<file path="src/rtl/rssb_result_deser_if.sv">
// Parallel word handshake between the RSSB result deserializer and its consumer.
interface rssb_result_deser_if #(
  parameter int W = 8
);
  logic [W-1:0] out_data;
  logic         out_flag;
  logic         out_valid;
  logic         out_ready;

  modport master (output out_data, output out_flag, output out_valid, input out_ready);
  modport slave  (input out_data, input out_flag, input out_valid, output out_ready);
endinterface

</file>
<file path="src/rtl/rssb_result_deser.sv">
// Deserializes the RSSB core's serial result into borrow-tagged W-bit words behind a FWFT FIFO.
// Build option RSSB_DESER_MSB_FIRST_EN: first sampled bit lands in the word MSB instead of the LSB.
module rssb_result_deser #(
  parameter int W     = 8,
  parameter int DEPTH = 4,
  parameter int CW    = 8
) (
  input  logic                  clk,
  input  logic                  rst,
  input  logic                  i_bit_stb,
  input  logic                  i_ena,
  input  logic                  i_result,
  input  logic                  i_flag,
  rssb_result_deser_if.master   o_bus,
  output logic [CW-1:0]         o_drop_cnt,
  output logic                  o_abort,
  output logic                  o_busy
);

  localparam int CNTW = $clog2(W);
  localparam int AW   = $clog2(DEPTH);

  localparam logic [0:0] ST_IDLE  = 1'b0;
  localparam logic [0:0] ST_SHIFT = 1'b1;

  logic [0:0]      r_state;
  logic [CNTW-1:0] r_cnt;
  logic [W-1:0]    r_shift;
  logic [W:0]      r_word_p0;
  logic            r_vld_p0;
  logic [W:0]      r_mem [DEPTH];
  logic [AW:0]     r_wptr;
  logic [AW:0]     r_rptr;
  logic [CW-1:0]   r_drop_cnt;
  logic            r_abort;

  logic [CNTW-1:0] w_pos;
  logic [W-1:0]    w_next_shift;
  logic            w_last;
  logic            w_done;
  logic            w_empty;
  logic            w_full;
  logic            w_pop;
  logic            w_push;
  logic [W:0]      w_head;

  function automatic logic [CW-1:0] sat_inc(input logic [CW-1:0] v);
    return (&v) ? v : v + CW'(1);
  endfunction

  function automatic logic [CNTW-1:0] bit_pos(input logic [CNTW-1:0] n);
`ifdef RSSB_DESER_MSB_FIRST_EN
    return CNTW'(W - 1) - n;
`else
    return n;
`endif
  endfunction

  always_comb begin
    w_pos               = bit_pos((r_state == ST_SHIFT) ? r_cnt : '0);
    w_next_shift        = (r_state == ST_SHIFT) ? r_shift : '0;
    w_next_shift[w_pos] = i_result;
  end

  assign w_last  = (r_state == ST_SHIFT) && (r_cnt == CNTW'(W - 1));
  assign w_done  = w_last && i_bit_stb && i_ena;
  assign w_empty = (r_wptr == r_rptr);
  assign w_full  = (r_wptr[AW-1:0] == r_rptr[AW-1:0]) && (r_wptr[AW] != r_rptr[AW]);
  assign w_pop   = !w_empty && o_bus.out_ready;
  // A full FIFO still accepts the word when the head leaves on the same edge.
  assign w_push  = r_vld_p0 && (!w_full || w_pop);
  assign w_head  = r_mem[r_rptr[AW-1:0]];

  // Stage p0: completed word registered; FIFO write one cycle later
  always_ff @(posedge clk) begin
    if (!rst) begin
      r_state    <= ST_IDLE;
      r_cnt      <= '0;
      r_shift    <= '0;
      r_vld_p0   <= 1'b0;
      r_wptr     <= '0;
      r_rptr     <= '0;
      r_drop_cnt <= '0;
      r_abort    <= 1'b0;
    end else begin
      r_vld_p0 <= 1'b0;
      case (r_state)
        ST_IDLE: begin
          if (i_bit_stb && i_ena) begin
            r_shift <= w_next_shift;
            r_cnt   <= CNTW'(1);
            r_state <= ST_SHIFT;
          end
        end
        default: begin
          if (!i_ena) begin
            r_abort <= 1'b1;
            r_cnt   <= '0;
            r_state <= ST_IDLE;
          end else if (i_bit_stb) begin
            r_shift <= w_next_shift;
            if (w_last) begin
              r_vld_p0 <= 1'b1;
              r_cnt    <= '0;
              r_state  <= ST_IDLE;
            end else begin
              r_cnt <= r_cnt + CNTW'(1);
            end
          end
        end
      endcase

      if (w_push)
        r_wptr <= r_wptr + (AW+1)'(1);
      else if (r_vld_p0)
        r_drop_cnt <= sat_inc(r_drop_cnt);

      if (w_pop)
        r_rptr <= r_rptr + (AW+1)'(1);
    end
  end

  always_ff @(posedge clk) begin
    if (w_done)
      r_word_p0 <= {i_flag, w_next_shift};
    if (w_push)
      r_mem[r_wptr[AW-1:0]] <= r_word_p0;
  end

  assign o_bus.out_valid = !w_empty;
  assign o_bus.out_data  = w_empty ? '0 : w_head[W-1:0];
  assign o_bus.out_flag  = w_empty ? 1'b0 : w_head[W];
  assign o_drop_cnt      = r_drop_cnt;
  assign o_abort         = r_abort;
  assign o_busy          = (r_state == ST_SHIFT);

endmodule

</file>
<file path="src/flat_wrapper.sv">
// flat-port wrapper written by rule: the top's interface ports become plain ports
module rssb_result_deser_flat 
#(
  parameter int W     = 8,
  parameter int DEPTH = 4,
  parameter int CW    = 8
)
  (clk, rst, i_bit_stb, i_ena, i_result, i_flag, o_drop_cnt, o_abort, o_busy, o_bus_out_data, o_bus_out_flag, o_bus_out_valid, o_bus_out_ready);
  rssb_result_deser_if #(.W(W)) o_bus_i ();
  input  logic clk;
  input  logic rst;
  input  logic i_bit_stb;
  input  logic i_ena;
  input  logic i_result;
  input  logic i_flag;
  output logic [CW-1:0] o_drop_cnt;
  output logic o_abort;
  output logic o_busy;
  output wire logic [$bits(o_bus_i.out_data)-1:0] o_bus_out_data;
  output wire logic [$bits(o_bus_i.out_flag)-1:0] o_bus_out_flag;
  output wire logic [$bits(o_bus_i.out_valid)-1:0] o_bus_out_valid;
  input wire logic [$bits(o_bus_i.out_ready)-1:0] o_bus_out_ready;
  assign o_bus_out_data = o_bus_i.out_data;
  assign o_bus_out_flag = o_bus_i.out_flag;
  assign o_bus_out_valid = o_bus_i.out_valid;
  assign o_bus_i.out_ready = o_bus_out_ready;
  rssb_result_deser #(.W(W), .DEPTH(DEPTH), .CW(CW)) u_core (.clk(clk), .rst(rst), .i_bit_stb(i_bit_stb), .i_ena(i_ena), .i_result(i_result), .i_flag(i_flag), .o_bus(o_bus_i), .o_drop_cnt(o_drop_cnt), .o_abort(o_abort), .o_busy(o_busy));
endmodule
</file>
<file path="config.mk">
export PLATFORM = ihp-sg13g2
export DESIGN_NAME = rssb_result_deser_flat
export DESIGN_NICKNAME = d
export VERILOG_FILES = /design/src/rtl/rssb_result_deser_if.sv /design/src/rtl/rssb_result_deser.sv /design/src/flat_wrapper.sv
export SDC_FILE = /design/constraint.sdc
export NUM_CORES = 1
export LEC_CHECK = 0
export ABC_AREA = 1
export BUFFER_PORTS_ARGS = -buffer_cell sg13g2_buf_2
export CORE_ASPECT_RATIO = 0.6
export CORE_UTILIZATION = 50
export CTS_CLUSTER_SIZE = 5
export DETAILED_ROUTE_END_ITERATION = 10
export PLACE_DENSITY = 0.67
export SYNTH_ARGS = -nofsm -noshare
export SYNTH_HDL_FRONTEND = slang
export SYNTH_SLANG_ARGS = --single-unit
</file>
<file path="constraint.sdc">
create_clock -name clk -period 1.5 [get_ports clk]
set_clock_uncertainty 0.2 [all_clocks]
set_input_delay 0.225 -clock clk [delete_from_list [all_inputs] [get_ports clk]]
set_output_delay 0.225 -clock clk [all_outputs]
set_load 0.005 [all_outputs]
</file>
== Word level (Yosys, flattened, before mapping) ==
Memories as Yosys holds them, arrays and structs flattened. A register that Yosys moved wholly into a read port is not among the register bits.
Cells that the tools add are included.
Operators by class
  order comparisons: 2
  bitwise operators: 3
  reductions and logical operators: 18
  $add $sub $neg: 4
  multiplexer cells: 26
  equal/unequal tests: 7
Operators by type and width (number)
  2-to-1 mux 8 bit: 6
  2-to-1 mux 3 bit: 6
  2-to-1 mux 1 bit: 10
  adder 3 x 1 -> 3 bit, second input constant: 3
  adder 8 x 1 -> 8 bit, second input constant: 1
  bitwise mux 8 bit: 1
  logical AND 1 bit: 8
  AND reduction 8 bit: 1
  AND reduction 3 bit: 2
  < comparator 3 x 4 -> 1 bit, second input constant: 1
  2-to-1 mux 2 bit: 2
  inequality test 2 bit, second input constant: 2
  AND reduction 2 bit: 2
  AND reduction 4 bit: 1
  demux 1 bit (select 3 bit): 1
  == test 3 bit: 1
  == test 3 bit, second input constant: 1
  >= comparator 3 x 1 -> 1 bit, second input constant: 1
  inequality test 3 bit, second input constant: 1
  NOT 1 bit: 3
  == test 2 bit: 1
  logical NOT 1 bit: 2
  nonzero test 2 bit: 1
  logical OR 1 bit: 1
  inequality test 1 bit: 1
Word-level totals
  flip-flop bits (word level): 37
  memories: 1
  output and inout port bits: 20
  word-level logic and storage cells: 70
  input port bits: 7
  RAM bits: 36
Memories
  u_core.r_mem: words 4, bits a word 9, read ports 1, clocked after Yosys merged registers in 1, write ports 1, RTL line rssb_result_deser.sv:31  | logic [W:0] r_mem [DEPTH];

== Longest topological paths before layout ==
Gate-level depths: netlist of run 1.
  depth in word-level cells: 9
  mapped depth: 9
  depth with buffers taken out: 8

== Least setup slack after synthesis of run 1 ==
OpenSTA, ideal clock, no wires.
  path type: register to register
  from: register u_core.r_drop_cnt[0] (netlist: u_core.o_drop_cnt[0])
  to: register u_core.r_drop_cnt[0] (netlist: u_core.o_drop_cnt[0])
  path slack: 0.303 ns
  stages on the path, launching flop included: 8
  clock period less this slack: 1.197 ns
  data required time: 1.174 ns
  arrival time: 0.871 ns
  path buffers: 1
  setup time: 0.126 ns
  cell sequence: dfrbpq_1 nand3_1 nor3_2 nand4_1 buf_4 nand2_2 nand2_1 a21oi_1
Between the ends
  longest elaborated chain between the ends: 3
  elaborated cells on any way between the ends: 4
  classes of those cells: add/sub: 1; bitwise: 1; reduce/logical: 2
Ends and longest elaborated chain
  start, declared: RTL line rssb_result_deser.sv:34  | logic [CW-1:0] r_drop_cnt;
  start signal, assigned: RTL line rssb_result_deser.sv:116  | r_drop_cnt <= sat_inc(r_drop_cnt);
  parallel branches: the longest is 3 deep, another holds adder 8 x 1 -> 8 bit
Several ways; the timed one is not identified.
A chain may end at the register's enable or synchronous reset.

==> results, run 1 <==
- The worst min-delay path startpoint is o_bus_out_ready.
- Traced cell by cell, the critical path runs through buf_4, mux2_1, a22oi_1, nor2_2, buf_2.
- Synthesis handed over a netlist of 404 instances.
- The XOR/XNOR share of the synthesized area is under 10%.
- The number of antenna diodes in the final layout is 0.
- The pin count of the biggest net entering global routing is 17.
- The checks that failed: fanout limit.
- The TritonCTS clock tree is built.
- The number of instances in the placed design is 513.
- For this design, the slowest cell found on the critical path is sg13g2_dfrbpq_2.
- STA classifies the critical path endpoint as an output pin.
- Synthesis instantiated 25 different standard cells from the library.
- The worst path in the final design needs a cycle of 1470 ps, including I/O delays and setup.
- In this run the critical register-to-register path is captured at u_core.o_drop_cnt[6]$_SDFFE_PN0P_.
- Cells with a size suffix above 1 make up 16.6% of the layout.
- After synthesis the cells add up to 0.00655 mm^2.
- The transition time at the pin with the least slew margin is 283 ps.
- Sequential elements use 55.3% of the synthesized area.
- Setup repair after global routing could not meet its margin everywhere.
- The final standard cell area without fillers is 0.00843 mm^2.
- By count the netlist is led by sg13g2_dfrbpq_1, sg13g2_nand2_1, sg13g2_o21ai_1.
- The detailed router finished its first iteration with 93 violations.
- The longest clock path from root to sink contains 2 buffers.
- In this run the critical register-to-register path is launched from u_core.r_wptr[2]$_SDFFE_PN0P_.
- For this run, the number of Yosys warnings is 1.
- The pre-antenna-repair detailed-routing pass consisted of 4 iterations.
- The critical path in this run is classified as reg -> out.
- Across the run, the number of max-cap violations was 0.
- The layout filler cell count is 646.
- The residual DRC count is 0.
- 27 I/O pins were placed.
- After clock tree synthesis, the clock-pin slew on the worst setup and hold paths is 30 ps.
- The largest family of logic cells by synthesized area is simple AND/OR/NAND/NOR gates.
- The stage delay of the slowest cell on the critical path is around 220 ps.
- Power spread over the standard cell area amounts to about 590 mW/mm^2.
- Port buffering added 26 buffers.
- By area the synthesized netlist is led by sg13g2_dfrbpq_1, sg13g2_o21ai_1, sg13g2_nand2_1.
- In this run the clock root is driven by a sg13g2_buf_8.
- The post-synthesis compound-gate area fraction is 14.7%.
- In this run the vertical extent of the chip is 124 um.
- The slack of the worst reg-to-reg path is 70 ps.
- The mean number of vias per cell is 5.34.
- The relative slew slack is roughly 90%.
- For this run, the number of standard cells in the final layout without fillers is 553.
- The detailed-routed wire length on Metal3 is 5190 um.
- The data arrival time at the worst-slack endpoint is 1040 ps.
- The terminating pin of the worst hold path is u_core.r_rptr[2]$_SDFFE_PN0P_.
- The maximum net fanout on the critical path is 6.
- The number of global-route vias before repair is approximately 3000.
- The worst setup path is launched from a flop.
- At the later pin of the worst-skew pair, clock insertion delay measures 290 ps.
- The number of pins exceeding their max-slew limit in the final report is 0.
- The Metal4 wire length is just under 200 um.
- By instance count, the leading cell after synthesis is sg13g2_dfrbpq_1.
- The max-fanout violation count was 1.
- For this run, the leading register cell type out of synthesis is sg13g2_dfrbpq_1.
- Of all cell types, the one taking the most synthesized area is sg13g2_dfrbpq_1.
- The area of placed instances is 0.00737 mm^2.
- The area of the die is 0.0226 mm^2.
- In this run the mean area of a mapped cell was 16.2 um^2.
- For this block, the routed nets add up to 11000 um of wire.
- The final-report setup violation count is 0.
- Across all layers, the routed design uses 2953 vias.
- The final-report hold violation count is 0.
- The critical path contains buffers and inverters numbering 2 combined.
- CTS built an H-tree with a depth of 4.
- Dividing the detail-routed wire length by the instance count gives around 20 um.
- The floorplan row count is 23.
- The run finished, with violations left.
- The overflow left after global routing is 0.
- Counting instances, the worst hold path has a depth of 5.
- The clock sink count is 74.
- The synthesized netlist devotes 18.8% of its cell area to simple gates.
- The total routing usage reported by global routing is 6.92%.
- Tap insertion was completed with 0 tapcells.
- After the last flow step, the layout net total stands at 556.
- The mux contribution to synthesized area is 2.49%.
- The family with the most delay on the worst path is flip-flops.
- The x dimension of the die is approximately 180 um.
- The first global-routing pass estimated 17900 um of wire.
- Once the floorplan was initialized, standard cells occupied between 50% and 60% of the core.
- The tightest min-delay check is of the in -> reg type.
- The post-synthesis sequential element count is 74.
- The number of buffers created by CTS is 17.
- The worst reg2reg path depth is 7.
- The worst endpoint required time is 1070 ps.
- The HPWL after detailed placement is slightly above 8000 um.
- Routability-driven placement finished with a final weighted congestion of roughly 0.44.
- The total core area is 0.0128 mm^2.
- The share of the clock period used by the worst path after layout is about 98%.
- Across the VDD grid, the largest voltage drop is 5.22 mV.
- The analysis attributes to cell leakage a power of 0.327 uW.
- The length of routed wiring on Metal2 is 5650 um.
- The number of antenna violations at the first check in global routing is 0.
- The number of antenna-violating nets in the routed design is 0.
- From synthesis to final layout, the design area changed by 28.7%.
- The top-area cell type share of the netlist area is 55.3%.
- The maximum frequency from static timing analysis is 681 MHz.
[routing by layer]
layer   part of all wire [%]  track usage [%]  vias to the layer above
Metal5                     0                0                        -
Metal4                   1.8                0                        0
Metal3                    47             12.0                       34
Metal2                    51             16.2                     1302
Metal1                     -                -                     1617
[sequential cells by signal, summed over array words and instances (netlist names), named ones only]
register / cells
u_core.o_drop_cnt: 8
u_core.r_shift: 7
u_core.r_word_p0: 9
u_core.o_abort: 1
u_core.r_wptr: 3
u_core.r_mem: 36
u_core.r_cnt: 3
u_core.o_busy: 1
u_core.r_vld_p0: 1
u_core.r_rptr: 3
[power by group]
group          total (uW)  switching, uW  internal, uW
Sequential           2640           4.95          2640
Clock                2250            644          1600
Combinational        83.5           58.5          25.0
Total                4970            708          4260
[worst max-delay path by stage]
stage                                      startpoint                                end  slack (ps)  cells past startpoint
floorplan           u_core.o_drop_cnt[0]$_SDFFE_PN0P_  u_core.o_drop_cnt[0]$_SDFFE_PN0P_         300                      7
global placement        u_core.r_wptr[0]$_SDFFE_PN0P_                  o_bus_out_data[6]         150                      6
detailed placement  u_core.o_drop_cnt[0]$_SDFFE_PN0P_  u_core.o_drop_cnt[0]$_SDFFE_PN0P_         120                      7
CTS                     u_core.r_rptr[2]$_SDFFE_PN0P_                  o_bus_out_data[1]          20                      5
global route            u_core.r_wptr[0]$_SDFFE_PN0P_                  o_bus_out_data[1]         -60                      6
finish                                           flop                  o_bus_out_data[5]          30                      5
[metrics by stage]
step	hold slack [ps]	total power, uW	setup TNS, ps	setup WS, ps	utilization (%)
after global placement	75.7	2730	0	152	57.5
after CTS	56.5	5010	0	18.2	65.0
after global routing	61.4	5120	-434	-58.1	65.8
after floorplan	65.6	2710	0	303	-
final	74.4	4970	0	31.6	65.8
after detailed placement	80.7	2730	0	122	57.5
[worst min-delay path, stage by stage]
cell            delay, ps
sg13g2_buf_2           60
sg13g2_inv_1           60
sg13g2_nor2_1          80
sg13g2_nand2_1         40
sg13g2_a21oi_1         60
[cell families after synthesis]
family | after synthesis
AND/OR/NAND/NOR | 150
AO/OA/AOI/OAI | 103
flip-flops | 74
buffers and inverters | 58
XOR/XNOR | 9
multiplexers | 9
other | 1
[cell usage in the layout, fill, tap and decap left out]
master,synthesis,routed
sg13g2_nand2_2,5,5
sg13g2_nor3_2,3,3
sg13g2_xnor2_1,7,7
sg13g2_buf_2,4,36
sg13g2_nand3_1,14,14
sg13g2_tiehi,1,74
sg13g2_nand2b_1,12,12
sg13g2_buf_16,0,16
sg13g2_nor3_1,7,7
sg13g2_a22oi_1,13,13
sg13g2_xor2_1,2,2
sg13g2_inv_1,40,45
sg13g2_dlygate4sd3_1,0,6
sg13g2_a21oi_1,34,34
sg13g2_o21ai_1,55,55
sg13g2_buf_8,3,5
sg13g2_nand4_1,3,3
sg13g2_nand2_1,65,65
sg13g2_nor2_1,32,21
sg13g2_buf_4,4,4
sg13g2_nor2_2,3,14
sg13g2_inv_2,0,1
sg13g2_buf_1,7,21
sg13g2_nor2b_1,5,5
sg13g2_dfrbpq_2,0,7
sg13g2_mux2_1,9,9
sg13g2_nand2b_2,1,1
sg13g2_a21o_1,1,1
sg13g2_dfrbpq_1,74,67
[final cells by class]
cell class,instances,area [um^2],area share (%)
clock inverters,6,32.7,0.387
tie cells,74,537,6.37
clock buffers,17,749,8.89
inverters,40,220,2.60
repair buffers,71,729,8.65
multi-input cells,271,2530,30.0
flip-flops and latches,74,3640,43.1
[what timing repair did]
item	4_1_cts	5_1_grt
endpoints found under the setup margin	10	30
hold endpoints to repair	10	0
pin swaps	3	14
setup buffers	5	6
hold buffers	6	0
gates cloned	0	0
resized for setup	11	18
(Power assumes the default switching activity.)
==> run 2, diff against run 1 <==
Settings changed: HOLD_SLACK_MARGIN from default to 0.15, PLACE_DENSITY 0.67 to 0.7.
Clock period 1.5 ns to 1.3 ns, I/O delays scaled along.
==> results, run 2 (synthesized netlist as in run 1, its figures left out) <==
- The run finished, with violations left.
- The final reports fail on fanout limit, setup timing.
- The mean number of vias per cell is 5.36.
- Combinational cells account for 2.0% of the total power.
- For this run the aggregate overflow at the end of global routing stands at 0.
- The stage delay of the slowest cell on the critical path is 440 ps.
- The pin count of the biggest net entering global routing is 17.
- The data arrival time at the worst-slack endpoint is 1450 ps.
- The routability congestion estimate is 0.450.
- The switching power summed over all nets is 846 uW.
- TritonCTS built the clock tree.
- The clock root buffer master is sg13g2_buf_8.
- The maximum net fanout on the critical path is 4.
- In this run switching power makes up 14.6% of total power.
- Hold is met by between 100 and 150 ps.
- The floorplan row count is 23.
- 0 antenna diodes ended up in the layout.
- The clock sink count is 74.
- The share of total power in sequential cells is 52.7%.
- The family with the most delay on the worst path is buffers and inverters.
- In the routed design, unresolved DRC markers number 0.
- The maximum frequency from static timing analysis is 669 MHz.
- The sequential cell area in the final layout is 0.00364 mm^2.
- The longest clock path from root to sink contains 2 buffers.
- The number of maximum-capacitance violations is 0.
- The min-delay analysis places its worst path in the category reg -> reg.
- Across the VDD grid, the largest voltage drop is between 8 and 9 mV.
- Setup violations remaining at the end of the flow were counted as 54.
- The number of DRC violations after detailed-routing iteration 0 is around 190.
- The clock latency on the worst-skew pair is slightly below 300 ps.
- The total power divided by cell area is 599 mW/mm^2.
- The die covers around 0.023 mm^2.
- The relative slew slack is 92.2%.
- For the worst setup path, the data required time is between 1000 and 1500 ps.
- The number of antenna-violating nets in the routed design is 0.
- The count of inserted tapcells is 0.
- The critical path goes through buf_2, dlygate4sd3_1, nand2_2, inv_2, dlygate4sd3_1, nand4_1, o21ai_1.
- Once detailed placement completed, the half-perimeter wirelength came to 8750 um.
- STA classifies the critical path endpoint as a flop.
- The final standard cell utilization of the core is roughly 75%.
- The buffer and inverter count on the worst path is 4.
- The completed layout was analyzed and its total power is 5780 uW.
- CTS built an H-tree with a depth of 4.
- Wires add up to roughly 13000 um.
- After detailed routing, the average wire length per cell comes to roughly 21 um.
- The count of input and output buffers is 26.
- The worst path in the final design needs a cycle of 1490 ps, including I/O delays and setup.
- The number of global-route vias before repair is 3459.
- The number of flip-flops under the largest register name is 36.
- In the final layout, the share of cells above drive strength 1 is 21.2%.
- The net count of the finished layout is around 630.
- The element type at the critical path start is an input pin.
- The number of pins exceeding their max-slew limit in the final report is 0.
- The final standard cell area without fillers is 0.00966 mm^2.
- The internal power summed over all cells is 4940 uW.
- Across all setup checks in the final design, the least slack found is -195 ps.
- The initial utilization of the core area, before any placement, comes to 51.2%.
- In this run the horizontal extent of the chip is 183 um.
- The total core area is 0.0128 mm^2.
- The layout filler cell count is 520.
- After layout, the worst path uses 115% of the clock period.
- The die span in y is 124 um.
- The transition time at the pin with the least slew margin is 195 ps.
- The power share of the clock group is between 40% and 50%.
- The first-pass iteration count of the detailed router is 4.
- Leaving out fill and tap cells, the most frequent cells in the layout are sg13g2_tiehi, sg13g2_dfrbpq_1, sg13g2_dlygate4sd3_1.
- The number of buffers created by CTS is 17.
- From synthesis to final layout, the design area changed by 47.4%.
- The detailed-route via count is 3342.
- Summing all multi-input logic gate instances after layout gives ~0.0026 mm^2.
- The number of antenna violations at the first check in global routing is 0.
- The area of placed instances is 0.00748 mm^2.
- The first global-routing pass estimated between 20000 and 25000 um of wire.
- Setup repair after global routing could not meet its margin everywhere.
- In the global route stage, overall resource usage came out at approximately 7.8%.
- The final-report hold violation count was 0.
- The clock transition at the register clock pins on the worst setup and hold paths after CTS is ~30 ps.
- The cell repeated most along the worst path is sg13g2_dlygate4sd3_1.
- 27 I/O pins were placed.
- For this design the static power due to leakage is roughly 0.29 uW.
- The max-fanout violation count is 1.
- The library cell contributing the largest single delay on the critical path is sg13g2_dlygate4sd3_1.
- The worst setup path category is in -> reg.
- The most common cell after layout, fill and taps aside is sg13g2_tiehi.
[run 2: power groups by stage]
stage | logic, uW | clock network (uW) | registers [uW]
after floorplan | 61.1 | 0 | 3070
after global placement | 82.0 | 0 | 3070
after detailed placement | 83.3 | 0 | 3070
after CTS | 104 | 2650 | 3050
after global routing | 131 | 2750 | 3050
final | 117 | 2620 | 3050
[run 2: final timing paths]
kind | from | endpoint | slack, ps | cells after the start
setup / recovery | i_ena | u_core.r_cnt[2]$_SDFFE_PN0P_ | -190 | 7
hold reg to reg | u_core.r_shift[1]$_SDFFE_PN0P_ | u_core.r_shift[1]$_SDFFE_PN0P_ | 140 | 2
hold / removal | u_core.r_shift[1]$_SDFFE_PN0P_ | u_core.r_shift[1]$_SDFFE_PN0P_ | 140 | 2
setup reg to reg | u_core.r_wptr[0]$_SDFFE_PN0P_ | u_core.o_drop_cnt[3]$_SDFFE_PN0P_ | -70 | 8
[run 2: timing repair]
action,in CTS,in global routing
pin swaps,9,8
setup buffers,9,6
hold endpoints to repair,73,19
gates resized for setup,18,62
setup endpoints to repair,25,72
hold buffers,55,4
[run 2: cell type report]
cell class                 instances  area share, %
timing repair buffer             141           19.1
tie                               74           5.56
clock inverter                     6          0.338
clock buffer                      17           7.76
sequential                        74           37.7
multi-input combinational        271           27.3
inverter                          40           2.35
[run 2: through the flow]
stage               TNS (ps)  std cells  worst slack [ps]
detailed placement     -82.8        528             -30.8
CTS                    -2160        615              -182
global placement           0        528              25.3
floorplan                  0        477               103
global route           -8240        623              -237
finish                 -3700        623              -195
[run 2: metal layers]
layer,global-route usage (%),up-vias,wire length (um)
Metal5,0,-,6
Metal4,0,2,305
Metal3,13.2,59,6030
Metal2,18.6,1523,6820
Metal1,-,1758,-
[run 2: worst register-to-register path, stage by stage, from the launching register on]
cell and delay (ps):
sg13g2_dfrbpq_2 190, sg13g2_xnor2_1 110, sg13g2_nand2_2 90, sg13g2_buf_2 110
sg13g2_nor3_2 150, sg13g2_buf_1 120, sg13g2_nand2_2 120, sg13g2_nand2_1 70
sg13g2_a21oi_1 70
==> run 3, diff against run 2 <==
==> constraint.sdc (replaced) <==
create_clock -name clk -period 1.3 [get_ports clk]
set_clock_uncertainty 0.2 [all_clocks]
set_input_delay 0.065 -clock clk [delete_from_list [all_inputs] [get_ports clk]]
set_output_delay 0.065 -clock clk [all_outputs]
set_load 0.005 [all_outputs]
==> results, run 3 (synthesized netlist as in run 1, its figures left out) <==
- The number of inserted diodes is 0.
- TritonCTS built the clock tree.
- The total routed wirelength is 15400 um.
- The net count of the finished layout is 630.
- The number of flip-flops under the largest register name is 36.
- The area of the die is 0.0226 mm^2.
- The static power due to leakage is 0.284 uW.
- Wire segments on Metal4 add up to between 1000 and 1500 um in the final route.
- The average detailed-routed wire length per instance is 24.5 um.
- From synthesis to final layout, the design area changed by 47.9%.
- The pin count of the biggest net entering global routing is 17.
- The later pin in the worst-skew pair is clocked with a latency of slightly below 300 ps.
- For this configuration, the core starts out at a cell density of 51.2%.
- The worst endpoint required time is between 1000 and 1500 ps.
- The clock tree synthesis step divided the H-tree into 4 levels.
- The library cell used most frequently in the layout, excluding fill and tap cells, is sg13g2_tiehi.
- The worst register-to-register path ends at u_core.o_drop_cnt[5]$_SDFFE_PN0P_.
- Setup violations remaining at the end of the flow were counted as 58.
- Dividing the detail-routed via count by the number of cells gives 5.70.
- At the pin with the least slew margin, the transition time is 220 ps.
- Traced cell by cell, the critical path runs through nand3_1, nor3_2, buf_1, buf_1, buf_1, buf_1, xor2_1, nand3_1, a21oi_1.
- The worst reg2reg path depth is 9.
- The number of cells on the worst hold path is 3.
- The first-pass iteration count of the detailed router is 4.
- The post-route non-filler standard cell count is between 600 and 700.
- The number of buffers created by CTS is 17.
- The floorplan step set the die width to ~180 um.
- The class of the tightest hold or removal check is in -> reg.
- The final reports fail on hold timing, fanout limit, setup timing.
- In this run the core area contains 23 standard-cell rows.
- The family with the most delay on the worst path is simple AND/OR/NAND/NOR gates.
- The final total power is 5810 uW.
- Timing analysis after detailed placement gives a worst setup slack of -18.1 ps.
- The startpoint identified for the worst register-to-register timing path is u_core.o_drop_cnt[0]$_SDFFE_PN0P_.
- The buffer and inverter count on the worst path is 4.
- The shortest period the worst path allows is 1430 ps.
- The worst min-delay path startpoint is i_bit_stb.
- The maximum frequency from static timing analysis is 699 MHz.
- Global routing used 8.49% of the available tracks.
- The terminating pin of the worst hold path is u_core.r_vld_p0$_SDFF_PN0_.
- On the worst path, the slowest cell contributes a delay of 190 ps.
- The die span in y is 124 um.
- The share of the clock period used by the worst path after layout is 110%.
- Data arrives at the worst endpoint at between 1000 and 1500 ps.
- The longest clock path from root to sink contains 2 buffers.
- In this run the register-to-register setup slack is -130 ps.
- Across the placement rows, the number of tap cells is 0.
- In the routed design, unresolved DRC markers number 0.
- During I/O placement, the number of pins put on the boundary was 27.
- The final setup slack of the worst path is -131 ps.
- The share of layout cells above drive strength 1 is 21.4%.
- The core region is ~0.013 mm^2.
- The worst hold margin is -231 ps.
- The cell that appears most often on the critical path is sg13g2_buf_1.
- The max-fanout violation count is 1.
- Summing over every cut layer, the via total after detailed routing is 3574.
- After filler insertion, the fill cell instance count of the layout stands at 511.
- CTS placed an instance of sg13g2_buf_8 at the clock tree root.
- The count of input and output buffers is 26.
- The tree built by TritonCTS fans out to 74 sinks.
- The number of antenna-violating nets in the routed design is 0.
- The worst supply voltage drop on vdd is 9.25 mV.
- The number of pins exceeding their max-slew limit in the final report was 0.
- Setup repair after global routing could not meet its margin everywhere.
- The worst pin sits at a relative slew slack of 91.2%.
- The run finished, with violations left.
- The global-route wire length before repair is 22000 um.
- In the layout the commonest cells are sg13g2_tiehi, sg13g2_dfrbpq_1, sg13g2_o21ai_1.
- The worst setup path is of the reg -> reg kind.
- After detailed routing, the wire length on Metal2 is 8030 um.
- The kind of capture point of the worst setup path is a flop.
- Including well taps, the total number of placed cells is 524.
- The number of antenna violations at the first check in global routing was 0.
- The final-report hold violation count was 17.
- Detailed placement finished with a half-perimeter wire length of 8940 um.
- The clock transition at the register clock pins on the worst setup and hold paths after CTS is 30 ps.
- The number of global-route vias before repair is between 3000 and 4000.
- The detailed-routed wire length on Metal3 is 6300 um.
- The count of hold-fix buffers inserted at cts is 53.
- The overflow left after global routing is 0.
- The number of maximum-capacitance violations is 0.
- At the end of routability-driven placement, the weighted congestion stood at ~0.45.
- After routing, the total negative slack on setup checks comes to -3580 ps.
- In this run the power density over the cells is 599 mW/mm^2.
- The element type at the critical path start is a flop.
- In this run the worst path has a maximum fanout of 3.
- For this block, the initial DRC count from the detailed router was 295.
- The library cell contributing the largest single delay on the critical path is sg13g2_dfrbpq_1.
## run 3: changes by cell type in the layout (fill, tap and decap cells not counted), sizes merged
cell,delta
buf,+8
dlygate4sd3,-4
## run 3: worst max-delay path by stage
stage / startpoint / to / slack, ps / cells past startpoint
final: u_core.o_drop_cnt[0]$_SDFFE_PN0P_ / u_core.o_drop_cnt[5]$_SDFFE_PN0P_ / -130 / 9
after global routing: u_core.o_drop_cnt[0]$_SDFFE_PN0P_ / u_core.o_drop_cnt[5]$_SDFFE_PN0P_ / -260 / 9
after CTS: flop / o_bus_out_data[6] / -30 / 5
after detailed placement: u_core.r_rptr[2]$_SDFFE_PN0P_ / u_core.o_drop_cnt[2]$_SDFFE_PN0P_ / -20 / 6
after global placement: u_core.r_rptr[2]$_SDFFE_PN0P_ / u_core.o_drop_cnt[2]$_SDFFE_PN0P_ / 40 / 6
after floorplan: u_core.o_drop_cnt[0]$_SDFFE_PN0P_ / u_core.o_drop_cnt[0]$_SDFFE_PN0P_ / 100 / 7
## run 3: through the flow
stage          instance area, um^2  util (%)
6_report                      9690      75.7
4_1_cts                       9290      72.5
2_1_floorplan                 7080         -
5_1_grt                       9690      75.7
3_5_place_dp                  7410      57.9
3_3_place_gp                  7410      57.9
## run 3: worst reg2reg max path: stages, from the launching register on
cell and delay (ps):
sg13g2_dfrbpq_1 190, sg13g2_nand3_1 160, sg13g2_nor3_2 160, sg13g2_buf_1 100, sg13g2_buf_1 60, sg13g2_buf_1 60, sg13g2_buf_1 70, sg13g2_xor2_1 110
sg13g2_nand3_1 120, sg13g2_a21oi_1 80
## run 3: metal layers
metal | vias up | global-route usage, % | part of all wire (%)
Metal1 | 1769 | - | -
Metal2 | 1636 | 20.8 | 52
Metal3 | 167 | 13.7 | 41
Metal4 | 2 | 0.319 | 6.6
Metal5 | - | 0 | 0.26
## run 3: layout make-up
| class | instances | area [um^2] | share of cell area (%) |
|---|---|---|---|
| Clock buffer | 17 | 749 | 7.73 |
| Multi-Input combinational cell | 271 | 2640 | 27.3 |
| Sequential cell | 74 | 3640 | 37.5 |
| Inverter | 40 | 223 | 2.30 |
| Clock inverter | 6 | 32.7 | 0.337 |
| Timing Repair Buffer | 145 | 1870 | 19.3 |
| Tie cell | 74 | 537 | 5.54 |
## run 3: repair_timing
action / in CTS / in global routing
pin swaps: 10 / 25
setup buffers: 8 / 20
hold endpoints to repair: 74 / 17
setup endpoints to repair: 17 / 72
gates resized for setup: 38 / 55
## run 3: power breakdown
part | internal (uW) | switching [uW]
Sequential | 3040 | 6.66
Clock | 1850 | 796
Combinational | 41.3 | 74.6
